[src/rtl/axil_cfg_master_if.sv]
// Command/response streams plus AXI4-Lite channels for axil_cfg_master.
// The master modport is the axil_cfg_master side; the slave modport is the far end.
interface axil_cfg_master_if #(
    parameter int ADDR_WIDTH = 13,
    parameter int DATA_WIDTH = 32
);
    logic                  cmd_valid;
    logic                  cmd_ready;
    logic                  cmd_write;
    logic [ADDR_WIDTH-1:0] cmd_addr;
    logic [DATA_WIDTH-1:0] cmd_wdata;

    logic                  rsp_valid;
    logic                  rsp_ready;
    logic                  rsp_write;
    logic [DATA_WIDTH-1:0] rsp_rdata;
    logic [1:0]            rsp_resp;

    logic [ADDR_WIDTH-1:0] awaddr;
    logic                  awvalid;
    logic                  awready;
    logic [DATA_WIDTH-1:0] wdata;
    logic                  wvalid;
    logic                  wready;
    logic [1:0]            bresp;
    logic                  bvalid;
    logic                  bready;
    logic [ADDR_WIDTH-1:0] araddr;
    logic                  arvalid;
    logic                  arready;
    logic [DATA_WIDTH-1:0] rdata;
    logic [1:0]            rresp;
    logic                  rvalid;
    logic                  rready;

    modport master (
        input  cmd_valid, cmd_write, cmd_addr, cmd_wdata,
        output cmd_ready,
        output rsp_valid, rsp_write, rsp_rdata, rsp_resp,
        input  rsp_ready,
        output awaddr, awvalid, wdata, wvalid, bready, araddr, arvalid, rready,
        input  awready, wready, bresp, bvalid, arready, rdata, rresp, rvalid
    );

    modport slave (
        output cmd_valid, cmd_write, cmd_addr, cmd_wdata,
        input  cmd_ready,
        input  rsp_valid, rsp_write, rsp_rdata, rsp_resp,
        output rsp_ready,
        input  awaddr, awvalid, wdata, wvalid, bready, araddr, arvalid, rready,
        output awready, wready, bresp, bvalid, arready, rdata, rresp, rvalid
    );
endinterface

[src/rtl/axil_cfg_master.sv]
// Single-outstanding AXI4-Lite master driven by a valid/ready command stream.
// Optional handshake timeout is enabled by defining AXIL_TIMEOUT_EN.
module axil_cfg_master #(
    parameter int ADDR_WIDTH     = 13,
    parameter int DATA_WIDTH     = 32,
    parameter int TIMEOUT_CYCLES = 1024
) (
    input  logic clk,
    input  logic reset_n,
    axil_cfg_master_if.master bus,
`ifdef AXIL_TIMEOUT_EN
    output logic timeout_err,
`endif
    output logic busy
);
    typedef enum logic [2:0] {IDLE, WRITE, WR_RESP, READ, RD_DATA, RESP} state_t;

    state_t                r_state, w_stateNxt;
    logic                  r_cmdReady, w_cmdReadyNxt;
    logic [ADDR_WIDTH-1:0] r_awAddr, w_awAddrNxt;
    logic                  r_awValid, w_awValidNxt;
    logic [DATA_WIDTH-1:0] r_wData, w_wDataNxt;
    logic                  r_wValid, w_wValidNxt;
    logic                  r_bReady, w_bReadyNxt;
    logic [ADDR_WIDTH-1:0] r_arAddr, w_arAddrNxt;
    logic                  r_arValid, w_arValidNxt;
    logic                  r_rReady, w_rReadyNxt;
    logic                  r_rspValid, w_rspValidNxt;
    logic                  r_rspWrite, w_rspWriteNxt;
    logic [DATA_WIDTH-1:0] r_rspRdata, w_rspRdataNxt;
    logic [1:0]            r_rspResp, w_rspRespNxt;
    logic                  r_awDone, w_awDoneNxt;
    logic                  r_wDone, w_wDoneNxt;
    logic                  r_busy, w_busyNxt;

    logic w_awHs, w_wHs, w_arHs;
    assign w_awHs = r_awValid && bus.awready;
    assign w_wHs  = r_wValid && bus.wready;
    assign w_arHs = r_arValid && bus.arready;

`ifdef AXIL_TIMEOUT_EN
    localparam int TMO_W = $clog2(TIMEOUT_CYCLES + 1);
    localparam logic [TMO_W-1:0] TMO_LAST = TMO_W'(TIMEOUT_CYCLES - 1);

    logic [TMO_W-1:0] r_tmoCnt;
    logic             r_timeoutErr;
    logic             w_waitState, w_timeout;

    assign w_waitState = (r_state == WRITE) || (r_state == WR_RESP) ||
                         (r_state == READ)  || (r_state == RD_DATA);
    assign w_timeout   = w_waitState && (r_tmoCnt == TMO_LAST);

    // Counter restarts on every state change, so it measures time spent waiting in one state.
    always_ff @(posedge clk or negedge reset_n) begin
        if (!reset_n) begin
            r_tmoCnt     <= '0;
            r_timeoutErr <= 1'b0;
        end else begin
            if (w_stateNxt != r_state)
                r_tmoCnt <= '0;
            else if (w_waitState)
                r_tmoCnt <= r_tmoCnt + TMO_W'(1);
            if (w_timeout)
                r_timeoutErr <= 1'b1;
        end
    end

    assign timeout_err = r_timeoutErr;
`endif

    // Readies (bready/rready) rise the cycle after entering their wait state, so no
    // handshake can complete on a stale bvalid/rvalid seen during the state change.
    always_comb begin
        w_stateNxt    = r_state;
        w_cmdReadyNxt = r_cmdReady;
        w_awAddrNxt   = r_awAddr;
        w_awValidNxt  = r_awValid;
        w_wDataNxt    = r_wData;
        w_wValidNxt   = r_wValid;
        w_bReadyNxt   = r_bReady;
        w_arAddrNxt   = r_arAddr;
        w_arValidNxt  = r_arValid;
        w_rReadyNxt   = r_rReady;
        w_rspValidNxt = r_rspValid;
        w_rspWriteNxt = r_rspWrite;
        w_rspRdataNxt = r_rspRdata;
        w_rspRespNxt  = r_rspResp;
        w_awDoneNxt   = r_awDone;
        w_wDoneNxt    = r_wDone;

        case (r_state)
            IDLE: begin
                if (r_cmdReady && bus.cmd_valid) begin
                    w_cmdReadyNxt = 1'b0;
                    w_rspWriteNxt = bus.cmd_write;
                    w_awDoneNxt   = 1'b0;
                    w_wDoneNxt    = 1'b0;
                    if (bus.cmd_write) begin
                        w_awAddrNxt  = bus.cmd_addr;
                        w_wDataNxt   = bus.cmd_wdata;
                        w_awValidNxt = 1'b1;
                        w_wValidNxt  = 1'b1;
                        w_stateNxt   = WRITE;
                    end else begin
                        w_arAddrNxt  = bus.cmd_addr;
                        w_arValidNxt = 1'b1;
                        w_stateNxt   = READ;
                    end
                end else begin
                    w_cmdReadyNxt = 1'b1;
                end
            end
            WRITE: begin
                if (w_awHs) begin
                    w_awValidNxt = 1'b0;
                    w_awDoneNxt  = 1'b1;
                end
                if (w_wHs) begin
                    w_wValidNxt = 1'b0;
                    w_wDoneNxt  = 1'b1;
                end
                if (w_awDoneNxt && w_wDoneNxt)
                    w_stateNxt = WR_RESP;
            end
            WR_RESP: begin
                if (!r_bReady) begin
                    w_bReadyNxt = 1'b1;
                end else if (bus.bvalid) begin
                    w_bReadyNxt   = 1'b0;
                    w_rspRespNxt  = bus.bresp;
                    w_rspRdataNxt = '0;
                    w_rspValidNxt = 1'b1;
                    w_stateNxt    = RESP;
                end
            end
            READ: begin
                if (w_arHs) begin
                    w_arValidNxt = 1'b0;
                    w_stateNxt   = RD_DATA;
                end
            end
            RD_DATA: begin
                if (!r_rReady) begin
                    w_rReadyNxt = 1'b1;
                end else if (bus.rvalid) begin
                    w_rReadyNxt   = 1'b0;
                    w_rspRespNxt  = bus.rresp;
                    w_rspRdataNxt = bus.rdata;
                    w_rspValidNxt = 1'b1;
                    w_stateNxt    = RESP;
                end
            end
            RESP: begin
                if (bus.rsp_ready) begin
                    w_rspValidNxt = 1'b0;
                    w_cmdReadyNxt = 1'b1;
                    w_stateNxt    = IDLE;
                end
            end
            default: w_stateNxt = IDLE;
        endcase

`ifdef AXIL_TIMEOUT_EN
        if (w_timeout) begin
            w_awValidNxt  = 1'b0;
            w_wValidNxt   = 1'b0;
            w_bReadyNxt   = 1'b0;
            w_arValidNxt  = 1'b0;
            w_rReadyNxt   = 1'b0;
            w_rspRespNxt  = 2'b10;
            w_rspRdataNxt = '0;
            w_rspValidNxt = 1'b1;
            w_stateNxt    = RESP;
        end
`endif

        w_busyNxt = (w_stateNxt != IDLE);
    end

    always_ff @(posedge clk or negedge reset_n) begin
        if (!reset_n) begin
            r_state    <= IDLE;
            r_cmdReady <= 1'b0;
            r_awAddr   <= '0;
            r_awValid  <= 1'b0;
            r_wData    <= '0;
            r_wValid   <= 1'b0;
            r_bReady   <= 1'b0;
            r_arAddr   <= '0;
            r_arValid  <= 1'b0;
            r_rReady   <= 1'b0;
            r_rspValid <= 1'b0;
            r_rspWrite <= 1'b0;
            r_rspRdata <= '0;
            r_rspResp  <= '0;
            r_awDone   <= 1'b0;
            r_wDone    <= 1'b0;
            r_busy     <= 1'b0;
        end else begin
            r_state    <= w_stateNxt;
            r_cmdReady <= w_cmdReadyNxt;
            r_awAddr   <= w_awAddrNxt;
            r_awValid  <= w_awValidNxt;
            r_wData    <= w_wDataNxt;
            r_wValid   <= w_wValidNxt;
            r_bReady   <= w_bReadyNxt;
            r_arAddr   <= w_arAddrNxt;
            r_arValid  <= w_arValidNxt;
            r_rReady   <= w_rReadyNxt;
            r_rspValid <= w_rspValidNxt;
            r_rspWrite <= w_rspWriteNxt;
            r_rspRdata <= w_rspRdataNxt;
            r_rspResp  <= w_rspRespNxt;
            r_awDone   <= w_awDoneNxt;
            r_wDone    <= w_wDoneNxt;
            r_busy     <= w_busyNxt;
        end
    end

    assign bus.cmd_ready = r_cmdReady;
    assign bus.awaddr    = r_awAddr;
    assign bus.awvalid   = r_awValid;
    assign bus.wdata     = r_wData;
    assign bus.wvalid    = r_wValid;
    assign bus.bready    = r_bReady;
    assign bus.araddr    = r_arAddr;
    assign bus.arvalid   = r_arValid;
    assign bus.rready    = r_rReady;
    assign bus.rsp_valid = r_rspValid;
    assign bus.rsp_write = r_rspWrite;
    assign bus.rsp_rdata = r_rspRdata;
    assign bus.rsp_resp  = r_rspResp;
    assign busy          = r_busy;
endmodule

[src/flat_wrapper.sv]
// flat-port wrapper written by rule: the top's interface ports become plain ports
module axil_cfg_master_flat 
#(
    parameter int ADDR_WIDTH     = 13,
    parameter int DATA_WIDTH     = 32,
    parameter int TIMEOUT_CYCLES = 1024
)
  (clk, reset_n, busy, bus_cmd_valid, bus_cmd_write, bus_cmd_addr, bus_cmd_wdata, bus_cmd_ready, bus_rsp_valid, bus_rsp_write, bus_rsp_rdata, bus_rsp_resp, bus_rsp_ready, bus_awaddr, bus_awvalid, bus_wdata, bus_wvalid, bus_bready, bus_araddr, bus_arvalid, bus_rready, bus_awready, bus_wready, bus_bresp, bus_bvalid, bus_arready, bus_rdata, bus_rresp, bus_rvalid);
  axil_cfg_master_if #(.ADDR_WIDTH(ADDR_WIDTH), .DATA_WIDTH(DATA_WIDTH)) bus_i ();
  input  logic clk;
  input  logic reset_n;
  output logic busy;
  input wire logic [$bits(bus_i.cmd_valid)-1:0] bus_cmd_valid;
  input wire logic [$bits(bus_i.cmd_write)-1:0] bus_cmd_write;
  input wire logic [$bits(bus_i.cmd_addr)-1:0] bus_cmd_addr;
  input wire logic [$bits(bus_i.cmd_wdata)-1:0] bus_cmd_wdata;
  output wire logic [$bits(bus_i.cmd_ready)-1:0] bus_cmd_ready;
  output wire logic [$bits(bus_i.rsp_valid)-1:0] bus_rsp_valid;
  output wire logic [$bits(bus_i.rsp_write)-1:0] bus_rsp_write;
  output wire logic [$bits(bus_i.rsp_rdata)-1:0] bus_rsp_rdata;
  output wire logic [$bits(bus_i.rsp_resp)-1:0] bus_rsp_resp;
  input wire logic [$bits(bus_i.rsp_ready)-1:0] bus_rsp_ready;
  output wire logic [$bits(bus_i.awaddr)-1:0] bus_awaddr;
  output wire logic [$bits(bus_i.awvalid)-1:0] bus_awvalid;
  output wire logic [$bits(bus_i.wdata)-1:0] bus_wdata;
  output wire logic [$bits(bus_i.wvalid)-1:0] bus_wvalid;
  output wire logic [$bits(bus_i.bready)-1:0] bus_bready;
  output wire logic [$bits(bus_i.araddr)-1:0] bus_araddr;
  output wire logic [$bits(bus_i.arvalid)-1:0] bus_arvalid;
  output wire logic [$bits(bus_i.rready)-1:0] bus_rready;
  input wire logic [$bits(bus_i.awready)-1:0] bus_awready;
  input wire logic [$bits(bus_i.wready)-1:0] bus_wready;
  input wire logic [$bits(bus_i.bresp)-1:0] bus_bresp;
  input wire logic [$bits(bus_i.bvalid)-1:0] bus_bvalid;
  input wire logic [$bits(bus_i.arready)-1:0] bus_arready;
  input wire logic [$bits(bus_i.rdata)-1:0] bus_rdata;
  input wire logic [$bits(bus_i.rresp)-1:0] bus_rresp;
  input wire logic [$bits(bus_i.rvalid)-1:0] bus_rvalid;
  assign bus_i.cmd_valid = bus_cmd_valid;
  assign bus_i.cmd_write = bus_cmd_write;
  assign bus_i.cmd_addr = bus_cmd_addr;
  assign bus_i.cmd_wdata = bus_cmd_wdata;
  assign bus_cmd_ready = bus_i.cmd_ready;
  assign bus_rsp_valid = bus_i.rsp_valid;
  assign bus_rsp_write = bus_i.rsp_write;
  assign bus_rsp_rdata = bus_i.rsp_rdata;
  assign bus_rsp_resp = bus_i.rsp_resp;
  assign bus_i.rsp_ready = bus_rsp_ready;
  assign bus_awaddr = bus_i.awaddr;
  assign bus_awvalid = bus_i.awvalid;
  assign bus_wdata = bus_i.wdata;
  assign bus_wvalid = bus_i.wvalid;
  assign bus_bready = bus_i.bready;
  assign bus_araddr = bus_i.araddr;
  assign bus_arvalid = bus_i.arvalid;
  assign bus_rready = bus_i.rready;
  assign bus_i.awready = bus_awready;
  assign bus_i.wready = bus_wready;
  assign bus_i.bresp = bus_bresp;
  assign bus_i.bvalid = bus_bvalid;
  assign bus_i.arready = bus_arready;
  assign bus_i.rdata = bus_rdata;
  assign bus_i.rresp = bus_rresp;
  assign bus_i.rvalid = bus_rvalid;
  axil_cfg_master #(.ADDR_WIDTH(ADDR_WIDTH), .DATA_WIDTH(DATA_WIDTH), .TIMEOUT_CYCLES(TIMEOUT_CYCLES)) u_core (.clk(clk), .reset_n(reset_n), .bus(bus_i), .busy(busy));
endmodule
[config.mk]
export PLATFORM = asap7
export DESIGN_NAME = axil_cfg_master_flat
export DESIGN_NICKNAME = d
export VERILOG_FILES = /design/src/rtl/axil_cfg_master_if.sv /design/src/rtl/axil_cfg_master.sv /design/src/flat_wrapper.sv
export SDC_FILE = /design/constraint.sdc
export NUM_CORES = 1
export LEC_CHECK = 0
export BUFFER_PORTS_ARGS = -buffer_cell BUFx2_ASAP7_75t_R
export CAP_MARGIN = 20
export CORE_UTILIZATION = 55
export CORNER = TC
export DETAILED_ROUTE_END_ITERATION = 10
export GPL_TIMING_DRIVEN = 0
export PLACE_DENSITY = 0.9
export SLEW_MARGIN = 20
export SYNTH_ARGS = -nofsm -noshare
export SYNTH_HDL_FRONTEND = slang
export SYNTH_SLANG_ARGS = --single-unit
[constraint.sdc]
# times in ps, capacitances in fF
create_clock -name clk -period 580 [get_ports clk]
set_input_delay 116 -clock clk [delete_from_list [all_inputs] [get_ports clk]]
set_output_delay 116 -clock clk [all_outputs]
set_load 5 [all_outputs]
==> results.txt, run 1 <==
diode count: 0
largest net degree at the start of global routing: 50
area occupied by multi-input gates: 20.8 um^2
Hold Path Class: in2async
unrepaired setup endpoints after global routing: no
mapped cell area: 68.5 um^2
Antenna Nets Post-Route: 0
initial DRC count: 152
Worst EP required: 464 ps
IO Pins: 192
CTS buffer count: 9
CTS Root Cell: BUFx4
post-CTS setup buffer count: 0
number of port buffers: 191
wire length after detailed routing: 1550 um
DR WL M3: 756 um
total of max-cap violations: 0
Core Area: 123 um^2
Critical Path AT: 189 ps
via density per instance: 6.25
async set-reset flop share out of synthesis: 100%
status: completed
grt total ovfl: 0
Final min period: 305 ps
Chip Height: 13.2 um
Setup Viol. Count Final: 0
FF+latch count, synth: 106
synth warn: 1
placed insts: 827
Post-layout nets: 847
Fin. Hold Viols: 0
M2 wire length: 491 um
sequential area share after synthesis: 58.6%
routed len/inst: 1.85 um
fraction of layout cells with a size suffix above 1: 37.5%
setup TNS: 0 ps
first-pass GRT wire length: 2520 um
Tcrit/Tclk final: 52.6%
fillcell total: 561
gp weighted congestion: 0.580
Slew Limit Fails: 0
Mapped Cells: 447
Max FO, Critical Path: 3
power density cells: 12100 nW/um^2
crit start category: register
post-synthesis average cell area: 0.153 um^2
flip-flop and latch area: 40.2 um^2
clk buf depth: 2
static leakage: 63.1 nW
final core occ: 74.8%
final worst slack: 275 ps
CTS resizes: 0
Sink Count: 106
Worst R2R Path Depth: 6
Synth-to-Final Area Change: 34.4%
H-Tree Depth: 3
WS Path Type: reg2out
Residual DRC: 0
Pwr Total: 0.00112 W
latest clock arrival within the worst-skew pair: 65 ps
CTS tree: done
Initial Utilization: 55.6%
most common cell after layout, fill and taps aside: BUFx2
max_slew headroom: 80.3%
CP Capture Type: output pin
slew of the pin with the lowest slew margin: 62.9 ps
die span in x: 13.2 um
pre-CTS setup slack: 259 ps
vias post-DR: 5262
Pre-antenna DRT Iters: 4
die area: 173 um^2
WL M4: 184 um
worst IR drop on VDD: 8.88 mV
count of different cell masters after synthesis: 33
# rows: 41
DP HPWL: 1270 um
Final Non-Filler Cells: 842
most frequent cells in the layout: 209 x BUFx2, 106 x INVx1, 106 x DFFASRHQNx1, 106 x TIEHIx1, 59 x AO21x1
hold_buf cts: 0
skew final: 5.04 ps
most common flop cell mapped by yosys: DFFASRHQNx1
Overall Global Routing Usage: 11.1%
vias in the first global route: 5286
clock transition at the registers of the reported paths: 28 ps
f_max: 3.28 GHz
==> final cells by class <==
class	count	area share [%]
Timing Repair Buffer	193	16.1
Multi-Input combinational cell	202	22.6
Sequential cell	106	43.6
Tap cell	82	2.60
Clock buffer	14	1.87
Tie cell	106	5.03
Clock inverter	1	0.0791
Buffer	28	2.79
Inverter	110	5.32
==> per-layer routing <==
layer | part of all wire (%) | up-vias | global-route usage, %
M4 | 12 | 132 | 3.61
M5 | 7.8 | 0 | 5.86
M1 | - | 1941 | -
M3 | 49 | 450 | 22.7
M7 | 0 | - | 0
M6 | 0 | 0 | 0
M2 | 32 | 2739 | 22.9
==> Yosys cell counts, drive strengths merged, types with 2 or more instances <==
library cell | n | area, um^2
AND2 | 4 | 0.408
AND3 | 46 | 4.02
AND5 | 2 | 0.408
AO21 | 59 | 5.16
AO22 | 32 | 4.59
AOI21 | 4 | 0.467
AOI22 | 5 | 0.729
BUF | 28 | 2.57
DFFASRHQN | 106 | 40.2
INV | 110 | 4.90
NAND2 | 6 | 0.583
NOR2 | 15 | 1.31
OA21 | 8 | 0.816
OAI21 | 5 | 0.583
OAI22 | 2 | 0.292
OR3 | 7 | 0.612
OR4 | 2 | 0.233
==> cells by family (layout without fill, tap and decap cells) <==
group	Yosys count	after routing	synth area share, %
buf+inv	138	346	10.9
compound gates	116	116	18.7
flops	106	106	58.6
simple gates	86	86	11.7
other cells	1	106	0.0638
==> final timing paths <==
kind	start	slack, ps	endpoint
min in group clk	u_core.r_wDone	57	u_core.r_wDone
max reg2reg	u_core.bus.cmd_ready	300	u_core.bus.wdata[5]
min	reset_n	50	u_core.bus.rsp_rdata[27]
max in group asynchronous	reset_n	423	u_core.bus.wdata[23]
max	u_core.bus.cmd_ready	275	bus_cmd_ready
min reg2reg	u_core.r_wDone	57	u_core.r_wDone
==> where the power goes <==
group | switching (W) | leakage (nW) | internal, W | total, W
logic | 0.000374 | 43.4 | 0.000233 | 0.000607
registers | 0.0000434 | 17.5 | 0.000349 | 0.000392
clock network | 0.0000644 | 2.24 | 0.0000549 | 0.000119
==> worst max-delay path, stage by stage (launching register included) <==
cell and delay (ps):
DFFASRHQNx1 78, INVx3 16, BUFx2 30
==> registers in the layout, indices dropped and copies added (netlist names) <==
register,flops
u_core.r_awDone,1
u_core.bus.arvalid,1
u_core.bus.rsp_resp,2
u_core.busy,1
u_core.bus.awvalid,1
u_core.bus.rsp_rdata,32
u_core.bus.rready,1
u_core.bus.awaddr,13
u_core.bus.wvalid,1
u_core.r_wDone,1
u_core.r_state,3
u_core.bus.araddr,13
u_core.bus.cmd_ready,1
u_core.bus.wdata,32
u_core.bus.rsp_write,1
u_core.bus.rsp_valid,1
u_core.bus.bready,1
==> stage by stage <==
stage	hold slack [ps]	cell area (um^2)
2_1_floorplan	55.2	73.1
3_3_place_gp	56.9	89.4
3_5_place_dp	57.1	90.3
4_1_cts	48.6	92.1
5_1_grt	45.1	92.1
6_report	49.6	92.1
No activity file was read; power rests on OpenSTA's default activity.
==> run 2: changes to the inputs <==
--- a/config.mk
+++ b/config.mk
@@ -7,11 +7,11 @@
 export LEC_CHECK = 0
 export BUFFER_PORTS_ARGS = -buffer_cell BUFx2_ASAP7_75t_R
 export CAP_MARGIN = 20
-export CORE_UTILIZATION = 55
+export CORE_UTILIZATION = 51
 export CORNER = TC
 export DETAILED_ROUTE_END_ITERATION = 10
 export GPL_TIMING_DRIVEN = 0
-export PLACE_DENSITY = 0.9
+export PLACE_DENSITY = 0.85
 export SLEW_MARGIN = 20
 export SYNTH_ARGS = -nofsm -noshare
 export SYNTH_HDL_FRONTEND = slang
==> constraint.sdc (replaced) <==
# times in ps, capacitances in fF
create_clock -name clk -period 315 [get_ports clk]
set_input_delay 63 -clock clk [delete_from_list [all_inputs] [get_ports clk]]
set_output_delay 63 -clock clk [all_outputs]
set_load 5 [all_outputs]
==> results.txt, run 2 (same netlist as run 1, synthesis figures left out) <==
M3 usage: 19.7% (-3.0 points)
skew final: 4.91 ps (-0.133 ps)
Fin. Hold Viols: 0 (unchanged)
Initial Utilization: 52.3% (-3.4 points)
unrepaired setup endpoints after global routing: no
Post-layout nets: 850 (+0.35%)
latest clock arrival within the worst-skew pair: 67 ps (+2 ps)
CTS Root Cell: BUFx4
max_slew headroom: 79.1% (-1.2 points)
Hold Path Class: in2async
post-CTS setup buffer count: 0 (unchanged)
largest net degree at the start of global routing: 50 (unchanged)
Overall Global Routing Usage: 10.6% (-0.54 points)
fraction of layout cells with a size suffix above 1: 37.8% (+0.33 points)
most common cell after layout, fill and taps aside: BUFx2
final worst slack: 30.8 ps (-244 ps)
diode count: 0 (unchanged)
die area: 185 um^2 (+6.6%)
GR Util M2: 23.7% (+0.84 points)
grt total ovfl: 0 (unchanged)
hold_buf cts: 1 (+1)
internal power: 0.00117 W (+84%)
Critical Path AT: 334 ps (+145 ps)
DR WL M3: 707 um (-6.5%)
CTS buffer count: 9 (unchanged)
WL M4: 260 um (+41%)
pre-CTS setup slack: 38.4 ps (-221 ps)
DP HPWL: 1250 um (-1.6%)
status: completed
M2 wire length: 528 um (+7.5%)
vias in the first global route: 5069 (-4.1%)
Pre-antenna DRT Iters: 3 (-1)
Final min period: 284 ps
Pwr Total: 0.00207 W (+85%)
first-pass GRT wire length: 2500 um (-0.83%)
gp weighted congestion: 0.582 (+0.26%)
M4 GRT Util: 5.16% (+1.6 points)
vias post-DR: 5321 (+1.1%)
worst IR drop on VDD: 7.39 mV (-17%)
f_max: 3.52 GHz
wire length after detailed routing: 1580 um (+1.4%)
P_sw: 0.000901 W (+87%)
# rows: 42 (+2.4%)
IO Pins: 192 (unchanged)
Core Area: 131 um^2 (+6.4%)
CP Capture Type: register
setup TNS: 0 ps (unchanged)
WS Path Type: reg2reg
GRT Max-Usage Layer: M2
power density cells: 22400 nW/um^2 (+84%)
Chip Height: 13.6 um (+3.3%)
flop-to-flop setup slack: 31 ps (-269 ps)
H-Tree Depth: 3 (unchanged)
combinational share of power: 53.9% (-0.4 points)
routed len/inst: 1.86 um (+0.70%)
CTS resizes: 0 (unchanged)
clock transition at the registers of the reported paths: 31 ps (+3 ps)
worst hold slack: 7.71 ps (-41.9 ps)
Residual DRC: 0 (unchanged)
slew of the pin with the lowest slew margin: 66.8 ps (+3.93 ps)
Worst EP required: 365 ps (-99 ps)
clock power share: 11.2% (+0.5 points)
via density per instance: 6.27 (+0.41%)
total of max-cap violations: 0 (unchanged)
Setup Viol. Count Final: 0 (unchanged)
Synth-to-Final Area Change: 35.0%
number of port buffers: 191 (unchanged)
Sink Count: 106 (unchanged)
switching share of power: 43.5% (+0.44 points)
Tcrit/Tclk final: 90.2%
die span in x: 13.6 um (+3.3%)
crit start category: register
most frequent cells in the layout: 211 x BUFx2, 106 x INVx1, 106 x DFFASRHQNx1, 106 x TIEHIx1, 59 x AO21x1
Antenna Nets Post-Route: 0 (unchanged)
CTS tree: done
Seq pwr share: 34.9% (about the same)
initial DRC count: 78 (-49%)
Max FO, Critical Path: 10 (+7)
clk buf depth: 2 (unchanged)
static leakage: 63.5 nW (+0.62%)
final core occ: 70.6% (-4.2 points)
Slew Limit Fails: 0 (unchanged)
## run 2: cell count changes in the layout (fill, tap and decap cells not counted)
cell / before / now
BUFx10: 1 / 3
BUFx2: 209 / 211
BUFx8: 3 / 0
INVx3: 3 / 4
INVx5: 0 / 1
INVx6: 0 / 1
## run 2: critical path, cell delays in order, from the launching register on
cell         delay, ps
DFFASRHQNx1         80
INVx3               17
AND5x2              51
BUFx3               33
BUFx2               35
AND3x1              28
AO21x1              17
## run 2: power by group through the flow
| stage | registers (W) | logic, W | clock network (W) |
|---|---|---|---|
| finish | 0.000723 | 0.00112 | 0.000231 |
| floorplan | 0.000724 | 0.000818 | 0 |
| global placement | 0.000733 | 0.00110 | 0 |
| detailed placement | 0.000736 | 0.00111 | 0 |
| CTS | 0.000723 | 0.00112 | 0.000234 |
| global route | 0.000731 | 0.00116 | 0.000244 |
## run 2: final cells by class
class / count / area, um^2
Inverter: 110 / 4.90
Clock buffer: 12 / 1.53
Tie cell: 106 / 4.64
Multi-Input combinational cell: 202 / 20.8
Buffer: 28 / 2.57
Clock inverter: 4 / 0.365
Sequential cell: 106 / 40.2
Fill cell: 658 / 38.5
Tap cell: 84 / 2.45
Timing Repair Buffer: 196 / 15.0
## run 2: path summary, 6_finish.rpt
kind                                            from                        to  cells past startpoint
worst max-delay path            u_core.bus.cmd_ready      u_core.bus.wdata[10]                      6
min in group clk                       bus_rdata[19]  u_core.bus.rsp_rdata[19]                      2
worst min register to register       u_core.r_awDone           u_core.r_awDone                      1
max in group asynchronous                    reset_n      u_core.bus.wdata[16]                      3
worst min-delay path                         reset_n  u_core.bus.rsp_rdata[17]                      2
worst max register to register  u_core.bus.cmd_ready      u_core.bus.wdata[10]                      6
## run 2: through the flow
step / instance area (um^2) / cells
2_1_floorplan: 73.1 / 552
3_3_place_gp: 89.5 / 827
3_5_place_dp: 90.4 / 829
4_1_cts: 92.4 / 846
5_1_grt: 92.5 / 848
6_report: 92.5 / 848
## run 2: metal layers
metal | vias to the layer above | share of wire, %
M1 | 1948 | -
M2 | 2858 | 34
M3 | 430 | 45
M4 | 85 | 16
M5 | 0 | 5.0
M6 | 0 | 0
M7 | - | 0
